===== src/rtl/snake_motion.sv =====
// snake_motion: paced snake head mover (buttons/start/GameOver in; head, 20-entry history, move_tick, state out)
module snake_motion #(
  parameter int TICK_DIV = 2500000,
  parameter int STEP = 20,
  parameter int START_X = 320,
  parameter int START_Y = 240,
  parameter int MAX_X = 620,
  parameter int MAX_Y = 460
) (
  input  logic         vga_clk,
  input  logic         reset,
  input  logic         btn_up,
  input  logic         btn_down,
  input  logic         btn_left,
  input  logic         btn_right,
  input  logic         start,
  input  logic         GameOver,
  output logic [9:0]   snakex,
  output logic [9:0]   snakey,
  output logic [199:0] storex,
  output logic [199:0] storey,
  output logic         move_tick,
  output logic [1:0]   state
);
  localparam int CW = $clog2(TICK_DIV);
  localparam logic [CW-1:0] LAST = CW'(TICK_DIV - 1);
  localparam logic [9:0] S = 10'(STEP);
  localparam logic [9:0] SX = 10'(START_X);
  localparam logic [9:0] SY = 10'(START_Y);
  localparam logic [9:0] MX = 10'(MAX_X);
  localparam logic [9:0] MY = 10'(MAX_Y);
  localparam logic [9:0] XLIM = 10'(MAX_X - STEP);
  localparam logic [9:0] YLIM = 10'(MAX_Y - STEP);
  typedef enum logic [1:0] {IDLE, RUN, DEAD} st_t;
  typedef enum logic [1:0] {UP, DOWN, LEFT, RIGHT} dir_t;
  st_t st, st_nx;
  dir_t dir, pend, pend_nx, req;
  logic [CW-1:0] cnt, cnt_nx;
  logic have, run, mv, init;
  logic [9:0] nx_x, nx_y;
  assign state = st;
  always_ff @(posedge vga_clk)
    st <= reset ? IDLE : st_nx;
  always_comb begin
    st_nx = st == IDLE ? (start ? RUN : IDLE) : st == RUN ? (GameOver ? DEAD : RUN) : (start ? IDLE : DEAD);
    run = st == RUN && !GameOver;
    init = st == DEAD && start;
    mv = run && cnt == LAST;
    have = btn_up | btn_down | btn_left | btn_right;
    req = btn_up ? UP : btn_down ? DOWN : btn_left ? LEFT : RIGHT;
    // encoding pairs opposites so they differ only in bit 0
    pend_nx = (run && have && (req ^ dir) != 2'b01) ? req : pend;
    cnt_nx = run ? (cnt == LAST ? '0 : cnt + 1'b1) : st == IDLE ? '0 : cnt;
    nx_x = pend == LEFT ? (snakex < S ? 10'd0 : snakex - S) : pend == RIGHT ? (snakex > XLIM ? MX : snakex + S) : snakex;
    nx_y = pend == UP ? (snakey < S ? 10'd0 : snakey - S) : pend == DOWN ? (snakey > YLIM ? MY : snakey + S) : snakey;
  end
  always_ff @(posedge vga_clk) begin
    if (reset || init) begin
      snakex <= SX;
      snakey <= SY;
      storex <= '0;
      storey <= '0;
      dir <= RIGHT;
      pend <= RIGHT;
      cnt <= '0;
      move_tick <= 1'b0;
    end else begin
      move_tick <= mv;
      pend <= pend_nx;
      cnt <= cnt_nx;
      if (mv) begin
        dir <= pend;
        snakex <= nx_x;
        snakey <= nx_y;
        storex <= {storex[189:0], snakex};
        storey <= {storey[189:0], snakey};
      end
    end
  end
endmodule


===== config.mk =====
export PLATFORM = asap7
export DESIGN_NAME = snake_motion
export DESIGN_NICKNAME = d
export VERILOG_FILES = /design/src/rtl/snake_motion.sv
export SDC_FILE = /design/constraint.sdc
export NUM_CORES = 1
export LEC_CHECK = 0
export BUFFER_PORTS_ARGS = -buffer_cell BUFx2_ASAP7_75t_R
export CORE_MARGIN = 1.5
export CORE_UTILIZATION = 23
export CORNER = BC
export CTS_CLUSTER_SIZE = 8
export DETAILED_ROUTE_END_ITERATION = 16
export PLACE_DENSITY_LB_ADDON = 0.15
export SYNTH_ARGS = -nofsm -noshare
export SYNTH_HDL_FRONTEND = slang
export SYNTH_SLANG_ARGS = --single-unit

===== constraint.sdc =====
# times in ps, capacitances in fF
create_clock -name vga_clk -period 288 [get_ports vga_clk]
set_input_delay 72 -clock vga_clk [delete_from_list [all_inputs] [get_ports vga_clk]]
set_output_delay 72 -clock vga_clk [all_outputs]
set_load 1 [all_outputs]

===== asap7_excerpts/config.mk =====
# Some lines of asap7/config.mk
# A value set with ?= is a default, which the design's own settings replace.
export DONT_USE_CELLS          = *x1p*_ASAP7* *xp*_ASAP7*
export DONT_USE_CELLS          += SDF* ICG*
export IO_PLACER_H             ?= M4
export IO_PLACER_V             ?= M5
export PLACE_DENSITY ?= 0.60
export MIN_ROUTING_LAYER       ?= M2
export MIN_CLK_ROUTING_LAYER   ?= M4
export MAX_ROUTING_LAYER       ?= M7

===== asap7_excerpts/tech.lef =====
# Some lines of asap7/lef/asap7_tech_1x_201209.lef
LAYER M2
  TYPE ROUTING ;
  DIRECTION HORIZONTAL ;
  WIDTH 0.018 ;
  PITCH 0.045 0.036 ;
END M2
LAYER M3
  TYPE ROUTING ;
  DIRECTION VERTICAL ;
  PITCH 0.036 ;
  WIDTH 0.018 ;
END M3
LAYER M4
  TYPE ROUTING ;
  DIRECTION HORIZONTAL ;
  PITCH 0.048 ;
  WIDTH 0.024 ;
END M4
LAYER M5
  TYPE ROUTING ;
  DIRECTION VERTICAL ;
  PITCH 0.048 ;
  WIDTH 0.024 ;
END M5
LAYER M6
  TYPE ROUTING ;
  DIRECTION HORIZONTAL ;
  PITCH 0.064 ;
  WIDTH 0.032 ;
END M6
LAYER M7
  TYPE ROUTING ;
  DIRECTION VERTICAL ;
  PITCH 0.064 ;
  WIDTH 0.032 ;
  TYPE ROUTING ;
  DIRECTION VERTICAL ;
END M7
# Some lines of asap7/lef/asap7sc7p5t_28_R_1x_220121a.lef
SITE asap7sc7p5t
  CLASS CORE ;
  SIZE 0.054 BY 0.270 ;
END asap7sc7p5t

===== asap7_excerpts/setRC.tcl =====
# Some lines of asap7/setRC.tcl
# Resistance in kohm and capacitance in fF, per um of wire. Final timing uses extracted values instead.
set_layer_rc -layer M2 -resistance 4.62311E-02 -capacitance 1.84542E-01
set_layer_rc -layer M3 -resistance 3.63251E-02 -capacitance 1.53955E-01
set_layer_rc -layer M4 -resistance 2.03083E-02 -capacitance 1.89434E-01
set_layer_rc -layer M5 -resistance 1.93005E-02 -capacitance 1.71593E-01
set_layer_rc -layer M6 -resistance 1.18619E-02 -capacitance 1.76146E-01
set_layer_rc -layer M7 -resistance 1.25311E-02 -capacitance 1.47030E-01
set_wire_rc -signal -resistance 3.23151E-02 -capacitance 1.73323E-01
set_wire_rc -clock -resistance 5.13971E-02 -capacitance 1.44549E-01

===== asap7_excerpts/cells.lib =====
/* Parts of the Liberty data used for synthesis and timing (excerpt, values as in the source). It
   holds, for a selection of cell families, the type with the most total area after synthesis (run
   1). It also covers part of the worst setup path after synthesis (run 1). Some of that path's arcs
   have their delay table, in full. Where several tables fit an arc's edges, the slowest sets its
   delay; tables that set no delay on this path are left out. The other tables are samples, cut to
   their first index points. Units and nominal conditions, the same in each file, are given once.
   Other cells, attributes and tables are omitted. */
/* asap7/lib/NLDM/asap7sc7p5t_INVBUF_RVT_FF_nldm_220122.lib.gz */
library (asap7sc7p5t_INVBUF_RVT_FF_nldm_211120) {
  delay_model : table_lookup;
  capacitive_load_unit (1,ff);
  leakage_power_unit : "1pW";
  time_unit : "1ps";
  voltage_unit : "1V";
  nom_temperature : 0;
  nom_voltage : 0.77;
  operating_conditions (PVT_0P77V_0C) {
    process : 1;
    temperature : 0;
    voltage : 0.77;
  }
  lu_table_template (delay_template_7x7_x1) {
    variable_1 : input_net_transition;
    variable_2 : total_output_net_capacitance;
  }
  cell (BUFx2_ASAP7_75t_R) {
    area : 0.0729;
    leakage_power () {
      value : 86.9786;
    }
    pin (Y) {
      direction : output;
      function : "A";
    }
    pin (A) {
      direction : input;
      capacitance : 0.577042;
      rise_capacitance : 0.577042;
      fall_capacitance : 0.576706;
    }
  }
  cell (BUFx6f_ASAP7_75t_R) {
    area : 0.1458;
    pin (Y) {
      direction : output;
      function : "A";
      timing () {
        related_pin : "A";
        timing_sense : positive_unate;
        timing_type : combinational;
        cell_fall (delay_template_7x7_x1) {
          index_1 ("5, 10, 20, 40, 80, 160, 320");
          index_2 ("2.88, 5.76, 11.52, 23.04, 46.08, 92.16, 184.32");
          values ( \
            "11.6621, 13.293, 16.0337, 20.8956, 30.1405, 48.369, 84.7359", \
            "13.3651, 14.9841, 17.745, 22.5971, 31.841, 50.0699, 86.4332", \
            "16.4406, 18.0847, 20.795, 25.6444, 34.9128, 53.1437, 89.5148", \
            "20.8547, 22.59, 25.426, 30.38, 39.6808, 57.9089, 94.2168", \
            "27.0463, 28.9333, 31.9833, 37.1106, 46.4456, 64.7215, 101.006", \
            "35.7222, 37.8226, 41.1084, 46.4533, 55.8543, 74.0139, 110.301", \
            "48.2373, 50.5824, 54.2681, 60.1279, 69.7688, 87.9994, 124.265" \
          );
        }
      }
    }
    pin (A) {
      direction : input;
      capacitance : 1.33316;
      rise_capacitance : 1.33316;
      fall_capacitance : 1.32962;
    }
  }
  cell (INVx1_ASAP7_75t_R) {
    area : 0.04374;
    leakage_power () {
      value : 32.6162;
    }
    pin (Y) {
      direction : output;
      function : "!A";
    }
    pin (A) {
      direction : input;
      capacitance : 0.683716;
      rise_capacitance : 0.683678;
      fall_capacitance : 0.683716;
    }
  }
}
/* asap7/lib/NLDM/asap7sc7p5t_OA_RVT_FF_nldm_211120.lib.gz */
library (asap7sc7p5t_OA_RVT_FF_nldm_211120) {
  lu_table_template (delay_template_7x7_x1) {
    variable_1 : input_net_transition;
    variable_2 : total_output_net_capacitance;
  }
  power_lut_template (power_template_7x7_x1) {
    variable_1 : input_transition_time;
    variable_2 : total_output_net_capacitance;
  }
  cell (OA211x2_ASAP7_75t_R) {
    area : 0.11664;
    leakage_power () {
      value : 109.87;
    }
    pin (Y) {
      direction : output;
      function : "(A1 * B * C) + (A2 * B * C)";
      timing () {
        related_pin : "B";
        timing_sense : positive_unate;
        timing_type : combinational;
        when : "(A1 * !A2 * C)";
        cell_rise (delay_template_7x7_x1) {
          index_1 ("5, 10, 20, 40, 80, 160, 320");
          index_2 ("1.44, 2.88, 5.76, 11.52, 23.04, 46.08, 92.16");
          values ( \
            "19.9853, 22.859, 27.6357, 35.9594, 51.4934, 81.8854, 142.439", \
            "21.0047, 23.8775, 28.6563, 36.9866, 52.5196, 82.9174, 143.468", \
            "23.1398, 26.0131, 30.7879, 39.1017, 54.6335, 85.0333, 145.587", \
            "26.4805, 29.3783, 34.2161, 42.6223, 58.17, 88.5883, 149.136", \
            "31.1731, 34.1676, 39.0616, 47.5133, 63.1819, 93.7542, 154.264", \
            "36.3598, 39.571, 44.6272, 53.0895, 68.7343, 99.3143, 159.993", \
            "40.5788, 44.1709, 49.7275, 58.5501, 74.2858, 104.497, 165.414" \
          );
        }
      }
      internal_power () {
        related_pin : "C";
        when : "(!A1 * A2 * B)";
        rise_power (power_template_7x7_x1) {
          index_1 ("5, 10, 20");
          index_2 ("1.44, 2.88, 5.76");
          values ( \
            "0.241871, 0.248194, 0.257926", \
            "0.239628, 0.245737, 0.255553", \
            "0.236844, 0.242005, 0.245015" \
          );
        }
      }
    }
    pin (A1) {
      direction : input;
      capacitance : 0.541166;
      rise_capacitance : 0.536639;
      fall_capacitance : 0.541166;
    }
    pin (A2) {
      direction : input;
      capacitance : 0.570419;
      rise_capacitance : 0.570067;
      fall_capacitance : 0.570419;
    }
    pin (B) {
      direction : input;
      capacitance : 0.437017;
      rise_capacitance : 0.437017;
      fall_capacitance : 0.430291;
    }
    pin (C) {
      direction : input;
      capacitance : 0.447261;
      rise_capacitance : 0.447261;
      fall_capacitance : 0.439142;
    }
  }
}
/* asap7/lib/NLDM/asap7sc7p5t_SIMPLE_RVT_FF_nldm_211120.lib.gz */
library (asap7sc7p5t_SIMPLE_RVT_FF_nldm_250407) {
  lu_table_template (delay_template_7x7) {
    variable_1 : input_net_transition;
    variable_2 : total_output_net_capacitance;
  }
  cell (NAND2x1_ASAP7_75t_R) {
    area : 0.08748;
    cell_leakage_power : 73.0228;
    leakage_power () {
      value : 73.0228;
    }
    pin (Y) {
      direction : output;
      function : "(!A) + (!B)";
      timing () {
        related_pin : "B";
        timing_sense : negative_unate;
        timing_type : combinational;
        cell_rise (delay_template_7x7) {
          index_1 ("5, 10, 20, 40, 80, 160, 320");
          index_2 ("0.72, 1.44, 2.88, 5.76, 11.52, 23.04, 46.08");
          values ( \
            "6.22961, 8.31209, 12.2772, 19.9626, 35.14, 65.3641, 125.764", \
            "7.80387, 9.91639, 13.8902, 21.6295, 36.8554, 67.1283, 127.512", \
            "10.0462, 12.84, 17.2648, 25.0184, 40.2995, 70.6058, 131.058", \
            "13.3297, 16.99, 22.7989, 31.8865, 47.2529, 77.6117, 138.115", \
            "18.2496, 23.0692, 30.6842, 42.7136, 61.0688, 91.7357, 152.261", \
            "25.8527, 32.0535, 42.1948, 58.0262, 82.2779, 119.461, 180.477", \
            "38.1517, 46.3585, 59.5284, 80.5217, 112.785, 161.697, 236.168" \
          );
        }
      }
    }
    pin (A) {
      direction : input;
      capacitance : 1.07898;
      rise_capacitance : 1.07898;
      fall_capacitance : 1.04531;
    }
    pin (B) {
      direction : input;
      capacitance : 1.08055;
      rise_capacitance : 1.07894;
      fall_capacitance : 1.08055;
    }
  }
}
/* asap7/lib/NLDM/asap7sc7p5t_SEQ_RVT_FF_nldm_220123.lib */
library (asap7sc7p5t_SEQ_RVT_FF_nldm_220123) {
  power_lut_template (passive_power_template_7x1) {
    variable_1 : input_transition_time;
  }
  cell (DFFHQNx1_ASAP7_75t_R) {
    area : 0.2916;
    leakage_power () {
      value : 150.698;
    }
    pin (QN) {
      direction : output;
      function : "IQN";
    }
    pin (CLK) {
      direction : input;
      capacitance : 0.52201;
      rise_capacitance : 0.517449;
      fall_capacitance : 0.52201;
      internal_power () {
        when : "(!D * !QN)";
        fall_power (passive_power_template_7x1) {
          index_1 ("5, 10, 20");
          values ( \
            "0.729938, 0.724046, 0.718802" \
          );
        }
      }
    }
    pin (D) {
      direction : input;
      capacitance : 0.62135;
      rise_capacitance : 0.62135;
      fall_capacitance : 0.619256;
    }
    ff (IQN,IQNN) {
      clocked_on : "CLK";
      next_state : "!D";
    }
  }
}

---- Cells and area after synthesis (run 1), for the excerpt's cell types ----
cells by type
  library cell                   count  area (µm²)
  DFFHQNx1                       365    106.434
  OA211x2                        339    39.541
  NAND2x1                        340    29.743
  INVx1                          370    16.184
  BUFx2                          150    10.935
  BUFx6f                         30     4.374
  types not in the excerpt (29)  292    30.560
  all cells                      1886   237.771

---- Slew, load and delay along the worst setup path after synthesis (run 1) ----
OpenSTA, ideal clock, no wires.
start of the path
  path type ............................... flip-flop to flip-flop
  clock arrival at the launching flip-flop .. 0.0 ps
arc by arc
  library cell  pins       edge in and out  input transition (ps)  fanout  load capacitance (fF)  arc delay (ps)
  DFFHQNx1      CLK -> QN  rise -> fall     0.0                    1       0.69                   30.6
  BUFx3         A -> Y     fall -> fall     12.7                   7       5.30                   18.5
  OR5x1         D -> Y     fall -> fall     12.1                   4       2.38                   38.8
  OR5x1         C -> Y     fall -> fall     20.3                   7       4.64                   46.0
  OR4x1         A -> Y     fall -> fall     31.2                   1       1.33                   30.6
  BUFx6f        A -> Y     fall -> fall     13.5                   10      10.91                  18.5
  BUFx6f        A -> Y     fall -> fall     12.8                   10      12.02                  18.8
  BUFx6f        A -> Y     fall -> fall     13.7                   10      10.81                  18.5
  NAND2x1       B -> Y     fall -> rise     12.7                   1       0.44                   7.5
  OA211x2       B -> Y     rise -> rise     11.0                   1       0.62                   19.6
end of the path
  arrival ................................. 247.5 ps
  data required time ...................... 272.8 ps
  path slack .............................. 25.3 ps

==> metrics.md, run 1 <==
| Metric | Value |
|---|---|
| Status | `complete, no violations` |
| GRT Resource Usage Total | `0.0659` |
| First-pass GRT wire length | `10000 um` |
| FF-to-FF Start | `cnt[4]` |
| Post-DP HPWL | `approximately 5400 um` |
| GR Overflow Total | `0` |
| Fin crit period | `277 ps` |
| Share of cells above drive strength 1 | `0.397` |
| Clock latency on the worst-skew pair | `79 ps` |
| Cell with the most instances after synthesis | `INVx1` |
| Max-Cap Viols | `0` |
| Initial DRC count | `~480` |
| Total negative slack | `0 ps` |
| Synthesis Warnings | `1` |
| Hold Violations, Final | `0` |
| Initial DRT Pass Iterations | `4` |
| Avg Inst Size Synth | `0.126 um2` |
| Top-Level Pins | `431` |
| Part of the cycle the worst path needs | `0.961` |
| Distinct cell type count after synthesis | `35` |
| Rel. slew slack | `0.414` |
| Worst slew pin tran | `around 190 ps` |
| CORE AREA | `1020 um2` |
| Hold depth | `3` |
| Clock skew | `8.09 ps` |
| Pin count of the biggest net entering global routing | `79` |
| Worst EP arrival | `340 ps` |
| #FFs+latches synth | `365` |
| Total CTS buffers | `51` |
| Max IR drop VDD | `0.00732 V` |
| Top cell type's share of synthesized area | `0.448` |
| Initial core utilization | `0.232` |
| Top cells by area, synth | `DFFHQNx1, OA211x2, NAND2x1, INVx1, BUFx2` |
| Longest Clk Path Bufs | `3` |
| Sequential power share | `0.429` |
| # diodes | `0` |
| Worst R2R Path Depth | `7` |
| Post-Place Setup Slack | `approximately 13 ps` |
| CTS tree | `done` |
| Crit path required time | `between 300 and 400 ps` |
| Top FF cell, synth | `DFFHQNx1` |
| Final net count | `2232` |
| CTS resizes | `0` |
| Internal power | `3.56 mW` |
| Share of the yosys chip area belonging to registers | `0.448` |
| NetSw | `0.948 mW` |
| Crit path launch type | `flip-flop` |
| Post-Syn Area | `238 um2` |
| Post-CTS setup repair buffer count | `0` |
| CTS H-tree depth | `2` |
| Hold_ws | `~13 ps` |
| Vias post-DR | `17100` |
| Switching share of power | `0.210` |
| Most frequent cells after synthesis | `INVx1, DFFHQNx1, NAND2x1` |
| Post-cts hold buffer count | `0` |
| Multi-input logic area | `a little under 100 um2` |
| Clock power share | `0.551` |
| Clock root buffer | `BUFx8` |
| Horiz. Die Dim | `about 35 um` |
| Routed Antenna Nets | `0` |
| Synth area leader | `DFFHQNx1` |
| Crit path max fanout | `38` |
| Drt total wl | `7030 um` |
| Pleak | `197 nW` |
| FP Rows | `between 100 and 150` |
| Min-delay worst type | `primary input to flip-flop` |
| Die ar. | `1240 um2` |
| RSZ-0062 raised after global routing | `false` |
| F_max | `3.61 GHz` |
| Cell count after synthesis | `~1900` |
| Via density | `6.77` |
| I/O Buffers | `346` |
| Drt drc | `0` |
| Area growth, synth to finish | `18.2%` |
| WS Path Type | `flip-flop to flip-flop` |
| Power Dens Cells | `16000 nW/um2` |
| Placer congestion estimate | `about 0.54` |
| HP Start | `reset` |
| Ys async rst share | `0` |
| CTS Sinks | `365` |
| Filler cells | `~4800` |
| R2r setup slk | `11 ps` |
| WL/cell | `2.79 um` |
| Comb power frac | `0.020` |
| Post-layout util | `0.275` |
| FF-to-FF End | `storex[72]` |
| Crit. End Element | `flip-flop` |
| Die height | `35.2 um` |
| Max-slew violations | `0` |
| Clk slew on worst S/H paths | `8 ps` |
| Register Area | `between 100 and 150 um2` |
| Vias in the first global route | `15500` |
| Final Worst Setup Slack | `11.2 ps` |
| Setup violators final | `0` |
| Worst Hold End | `state[0]` |
==> logic make-up after synthesis <==
family | synth area share
compound gates | 0.214
xor+xnor | 0.00472
buf+inv | 0.148
flops | 0.448
other cells | 0.000184
simple gates | 0.186
==> cell usage in the layout (no fill, tap or decap), drive strengths merged, types with 7 or more instances in the layout <==
master / count
AO21: 23
NOR2: 24
TIELO: 84
AND4: 14
AOI21: 9
OR5: 10
DFFHQN: 365
OAI21: 10
OA211: 339
XNOR2: 7
AND2: 16
OR3: 24
INV: 371
OR4: 18
OA21: 31
NAND2: 340
AND3: 24
OR2: 8
BUF: 473
==> final cells by class <==
cell class / count / share of cell area
tie cells: 84 / 0.0131
clock inverters: 2 / 0.00187
inverters: 370 / 0.0576
clock buffers: 53 / 0.0576
flip-flops and latches: 365 / 0.379
repair buffers: 420 / 0.119
well taps: 296 / 0.0307
multi-input cells: 932 / 0.342
==> registers in the layout, summed over array words and instances, names as in the netlist <==
signal and count:
storex 160, snakey 8, move_tick 1, pend 2
state 2, cnt 22, snakex 8, dir 2
storey 160
==> worst max path at each step <==
stage               cells past startpoint          to  slack, ps  startpoint
finish                                  7  storex[72]         11      cnt[4]
global route                            7  storex[75]          2      cnt[4]
CTS                                     2   snakex[5]          8   snakex[5]
detailed placement                      7  storex[84]         13    GameOver
global placement                        7  storex[74]         14    GameOver
floorplan                               9   storex[4]         25      cnt[3]
==> layer usage <==
layer / up-vias / global-route usage / routed length, um / share of wire
M3: 906 / 0.122 / 3080 / 0.44
M6: 0 / 0 / 0 / 0
M1: 6632 / - / - / -
M2: 9199 / 0.152 / 2940 / 0.42
M7: - / 0 / 0 / 0
M5: 0 / 0.0189 / 341 / 0.049
M4: 333 / 0.0303 / 662 / 0.094
==> stage by stage <==
stage | std cells | area, um2 | total power, mW
6_report | 2522 | 281 | 4.51
5_1_grt | 2522 | 281 | 4.64
4_1_cts | 2522 | 281 | 4.56
3_5_place_dp | 2467 | 264 | 2.07
3_3_place_gp | 2467 | 264 | 2.07
2_1_floorplan | 1969 | 241 | 2.08
==> power groups by stage <==
stage / registers [mW] / logic (mW) / clock network, mW
after floorplan: 1.98 / 0.0970 / 0
after global placement: 1.98 / 0.0908 / 0
after detailed placement: 1.98 / 0.0909 / 0
after CTS: 1.93 / 0.0909 / 2.54
after global routing: 1.93 / 0.0988 / 2.61
final: 1.93 / 0.0913 / 2.49
==> critical path: stages, from the launching register on <==
cell and delay (ps):
DFFHQNx1 37, OR5x1 37, OR5x1 36, OR4x2 48
BUFx6f 26, BUFx6f 29, NAND2x1 13, OA211x2 21
No activity file was read; power rests on OpenSTA's default activity.
==> inputs of run 2 (changes only) <==
--- a/config.mk
+++ b/config.mk
@@ -7,7 +7,7 @@
 export LEC_CHECK = 0
 export BUFFER_PORTS_ARGS = -buffer_cell BUFx2_ASAP7_75t_R
 export CORE_MARGIN = 1.5
-export CORE_UTILIZATION = 23
+export CORE_UTILIZATION = 55
 export CORNER = BC
 export CTS_CLUSTER_SIZE = 8
 export DETAILED_ROUTE_END_ITERATION = 16
==> metrics.md, run 2 (synthesis results as in run 1) <==
| Metric | Value |
|---|---|
| CTS tree | `done` |
| Status | `complete, no violations` |
| Comb power frac | `0.024` |
| GR Overflow Total | `0` |
| M4 WL post-DR | `between 600 and 700 um` |
| Clock latency on the worst-skew pair | `78 ps` |
| Clock root buffer | `BUFx4` |
| Total CTS buffers | `51` |
| CORE AREA | `426 um2` |
| Power Dens Cells | `13200 nW/um2` |
| Pleak | `183 nW` |
| Clk slew on worst S/H paths | `between 10 and 15 ps` |
| Crit path required time | `353 ps` |
| Initial DRC count | `around 460` |
| First-pass GRT wire length | `8380 um` |
| NetSw | `0.723 mW` |
| Hold_ws | `14.8 ps` |
| Worst EP arrival | `352 ps` |
| CP Launch Point | `cnt[4]` |
| Design Power | `around 3.5 mW` |
| Post-CTS setup repair buffer count | `0` |
| WL/cell | `2.37 um` |
| Total negative slack | `0 ps` |
| Worst R2R Path Depth | `7` |
| Longest Clk Path Bufs | `3` |
| Post-layout util | `0.626` |
| Horiz. Die Dim | `23.8 um` |
| Vias in the first global route | `15400` |
| Crit path launch type | `flip-flop` |
| Most frequent cells in the layout | `INVx1, DFFHQNx1, BUFx2, NAND2x1, OA211x2` |
| I/O Buffers | `roughly 350` |
| Post-cts hold buffer count | `0` |
| Placer congestion estimate | `between 0.5 and 0.6` |
| Initial DRT Pass Iterations | `4` |
| Crit path max fanout | `51` |
| CP max stage delay | `45 ps` |
| Via density | `7.23` |
| Setup violators final | `0` |
| CP Cell Sequence | `OR5x1, OR5x1, OR4x2, BUFx6f, BUFx6f, NAND2x1, OA211x2` |
| Clock skew | `5.94 ps` |
| FF-to-FF End | `storey[13]` |
| FF-to-FF Start | `cnt[4]` |
| Switching share of power | `0.207` |
| CTS resizes | `0` |
| Placed cells | `approximately 2300` |
| Filler cells | `2325` |
| Worst Setup EP | `storey[13]` |
| CTS Sinks | `roughly 370` |
| Initial core utilization | `0.559` |
| Most common cell after layout, fill and taps aside | `INVx1` |
| Top-Level Pins | `431` |
| Final Worst Setup Slack | `between 1 and 1.5 ps` |
| Part of the cycle the worst path needs | `0.996` |
| Routed Antenna Nets | `0` |
| Post-DP HPWL | `4190 um` |
| Max-slew violations | `0` |
| Area growth, synth to finish | `12.0%` |
| FP Rows | `76` |
| Min-delay worst type | `primary input to flip-flop` |
| Post-Place Setup Slack | `15.4 ps` |
| CP max stage cell | `DFFHQNx1` |
| Pin count of the biggest net entering global routing | `just under 60` |
| Crit. End Element | `flip-flop` |
| RSZ-0062 raised after global routing | `false` |
| Fin crit period | `287 ps` |
| Vias post-DR | `17000` |
| Rel. slew slack | `0.656` |
| Internal power | `around 2.8 mW` |
| DP Area | `approximately 260 um2` |
| Final net count | `2204` |
| F_max | `3.49 GHz` |
| Register Area | `around 110 um2` |
| Clock power share | `0.427` |
| Die ar. | `approximately 570 um2` |
| Drt total wl | `between 5000 and 6000 um` |
| Max-Cap Viols | `0` |
| Fin area | `266 um2` |
| Post-route insts no fill | `2351` |
| CTS H-tree depth | `2` |
| Share of cells above drive strength 1 | `0.389` |
| Multi-input logic area | `96.1 um2` |
| Die height | `23.8 um` |
| R2r setup slk | `between 1 and 1.5 ps` |
| M3 WL | `about 2500 um` |
| Largest registers | `storex (160), storey (160), cnt (22)` |
| Sequential power share | `0.549` |
| GRT Resource Usage Total | `0.114` |
| Worst slew pin tran | `110 ps` |
| Hold Violations, Final | `0` |
| WS Path Type | `flip-flop to flip-flop` |
| M2 wire length | `2020 um` |
| Drt drc | `0` |
| Max IR drop VDD | `0.00620 V` |
| # diodes | `0` |
[run 2: cell types whose count changed in the layout (fill, tap and decap cells not counted), sizes merged]
cell / before / now
CKINVDC: 1 / 0
BUF: 473 / 447
[run 2: worst min-delay path by stage]
stage	from	to	cells past startpoint
2_1_floorplan	cnt[9]	cnt[9]	2
5_1_grt	reset	state[0]	3
4_1_cts	reset	state[0]	3
3_3_place_gp	cnt[9]	cnt[9]	2
3_5_place_dp	cnt[7]	cnt[7]	2
6_report	reset	state[0]	3
[run 2: metal layers]
| layer | vias to the layer above | part of all wire | GRT usage |
|---|---|---|---|
| M1 | 6577 | - | - |
| M6 | 4 | 0 | 0 |
| M3 | 1109 | 0.45 | 0.217 |
| M5 | 6 | 0.059 | 0.0353 |
| M4 | 325 | 0.12 | 0.0475 |
| M7 | - | 0.00018 | 0 |
| M2 | 8980 | 0.36 | 0.259 |
[run 2: worst max-delay path: cells and delay by family (launching register included)]
kind	cells	cell delay [ps]
AOI/OAI and AO/OA	1	22
buffers and inverters	2	41
DFF	1	45
and+or+nand+nor	4	133
[run 2: power by group through the flow]
stage          Clock [mW]  Sequential [mW]  Combinational [mW]
5_1_grt              1.58             1.92              0.0894
3_3_place_gp            0             1.98              0.0806
2_1_floorplan           0             1.98              0.0970
3_5_place_dp            0             1.98              0.0815
4_1_cts              1.51             1.92              0.0815
6_report             1.50             1.92              0.0838
[run 2: layout make-up]
class                   count  area share
flip-flops and latches    365       0.400
multi-input cells         932       0.361
repair buffers            392       0.113
inverters                 370      0.0608
clock buffers              55      0.0351
well taps                 152      0.0166
tie cells                  84      0.0138
clock inverters             1    0.000274
==> inputs of run 3 (changes only) <==
--- a/config.mk
+++ b/config.mk
@@ -7,7 +7,7 @@
 export LEC_CHECK = 0
 export BUFFER_PORTS_ARGS = -buffer_cell BUFx2_ASAP7_75t_R
 export CORE_MARGIN = 1.5
-export CORE_UTILIZATION = 55
+export CORE_UTILIZATION = 50
 export CORNER = BC
 export CTS_CLUSTER_SIZE = 8
 export DETAILED_ROUTE_END_ITERATION = 16
==> metrics.md, run 3 (synthesis results as in run 1) <==
| Metric | Value |
|---|---|
| Area growth, synth to finish | `15.4%` |
| Fin area | `274 um2` |
| Crit path launch type | `flip-flop` |
| Routed Antenna Nets | `0` |
| Multi-input logic area | `96.1 um2` |
| Placer congestion estimate | `between 0.5 and 0.6` |
| Die ar. | `615 um2` |
| Initial DRT Pass Iterations | `4` |
| Fin crit period | `284 ps` |
| Horiz. Die Dim | `24.8 um` |
| Filler cells | `2558` |
| Worst slew pin tran | `183 ps` |
| CP max stage cell | `DFFHQNx2` |
| Pin count of the biggest net entering global routing | `106` |
| Vias post-DR | `around 17000` |
| Crit. End Element | `flip-flop` |
| Largest registers | `storex (160), storey (160), cnt (22)` |
| Max-slew violations | `0` |
| GR Overflow Total | `0` |
| WS Path Type | `flip-flop to flip-flop` |
| Die height | `24.8 um` |
| CTS H-tree depth | `2` |
| Top-Level Pins | `431` |
| Total CTS buffers | `51` |
| Vias in the first global route | `~15000` |
| Longest Clk Path Bufs | `3` |
| # diodes | `0` |
| Global Route M2 Usage | `0.246` |
| Power Dens Cells | `16200 nW/um2` |
| Via density | `7.26` |
| M3 GRT Util | `0.208` |
| Pleak | `193 nW` |
| Register Area | `about 110 um2` |
| Initial core utilization | `0.506` |
| Rel. slew slack | `0.427` |
| CTS Sinks | `roughly 370` |
| Most common cell after layout, fill and taps aside | `INVx1` |
| Post-route insts no fill | `~2400` |
| Gr busiest metal | `M2` |
| I/O Buffers | `346` |
| Total negative slack | `0 ps` |
| Final net count | `2207` |
| GRT Resource Usage Total | `0.106` |
| Design Power | `4.44 mW` |
| Crit path max fanout | `51` |
| Crit path required time | `347 ps` |
| Min-delay worst type | `primary input to flip-flop` |
| Placed cells | `around 2300` |
| F_max | `3.53 GHz` |
| CORE AREA | `470 um2` |
| GR Util M4 | `0.0375` |
| Drt total wl | `around 5700 um` |
| Worst EP arrival | `343 ps` |
| WL/cell | `~2.4 um` |
| RSZ-0062 raised after global routing | `false` |
| CTS tree | `done` |
| Max-Cap Viols | `0` |
| Clock root buffer | `BUFx8` |
| FP Rows | `80` |
| Max IR drop VDD | `0.0106 V` |
| Part of the cycle the worst path needs | `0.985` |
| Initial DRC count | `557` |
| Clock latency on the worst-skew pair | `75 ps` |
| First-pass GRT wire length | `8510 um` |
| Drt drc | `0` |
| Clock skew | `approximately 7.4 ps` |
| Hold Violations, Final | `0` |
| Most frequent cells in the layout | `INVx1, DFFHQNx1, BUFx2, NAND2x1, OA211x2` |
| Status | `complete, no violations` |
| Clk slew on worst S/H paths | `between 7 and 8 ps` |
| Setup violators final | `0` |
| DP Area | `258 um2` |
| Post-DP HPWL | `4260 um` |
| CP max stage delay | `47 ps` |
| Share of cells above drive strength 1 | `0.390` |
| CP Cell Sequence | `OR5x1, OR5x1, OR4x2, BUFx6f, BUFx6f, NAND2x1, OA211x2` |
-- run 3: timing repair --
item	CTS	global route
setup buffers	0	2
endpoints found under the setup margin	3	105
resized for setup	1	3
hold buffers	0	0
hold endpoints to repair	0	0
-- run 3: per-stage QoR --
step	hold WS, ps	setup WS, ps	utilization
after CTS	13.8	3.77	0.583
after global routing	13.1	1.64	0.584
after global placement	51.7	5.64	0.548
final	17.9	4.45	0.584
after detailed placement	52.6	0.919	0.548
after floorplan	50.2	25.3	-
-- run 3: layout make-up --
class,instances,share of cell area
tie,84,0.0134
sequential,365,0.388
multi-input combinational,932,0.350
inverter,370,0.0590
clock inverter,2,0.00213
timing repair buffer,395,0.113
clock buffer,52,0.0578
tap,160,0.0170
-- run 3: worst max-delay path: cells and delay by family (launching register included) --
family	cells	cell delay, ps
simple gates	4	132
flops	1	47
buf+inv	2	46
compound gates	1	22
-- run 3: report_power, final --
group | total, mW | leakage, nW | switching, mW | internal, mW
clock | 2.42 | 16.4 | 0.843 | 1.57
combinational | 0.0835 | 116 | 0.0627 | 0.0208
sequential | 1.93 | 59.9 | 0.00347 | 1.93
total | 4.44 | 193 | 0.909 | 3.53
-- run 3: worst paths after layout --
check	to	slack (ps)	start	cells past startpoint
hold reg to reg	storex[138]	50	storex[128]	2
setup reg to reg	storey[186]	4	cnt[3]	7
setup / recovery	storey[186]	4	cnt[3]	7
hold / removal	state[0]	18	reset	3
-- run 3: metal layers --
layer  vias up  wire length (um)
M7           -                 0
M6           0                 0
M5           0               256
M4         333               590
M3        1020              2650
M2        9208              2200
M1        6581                 -
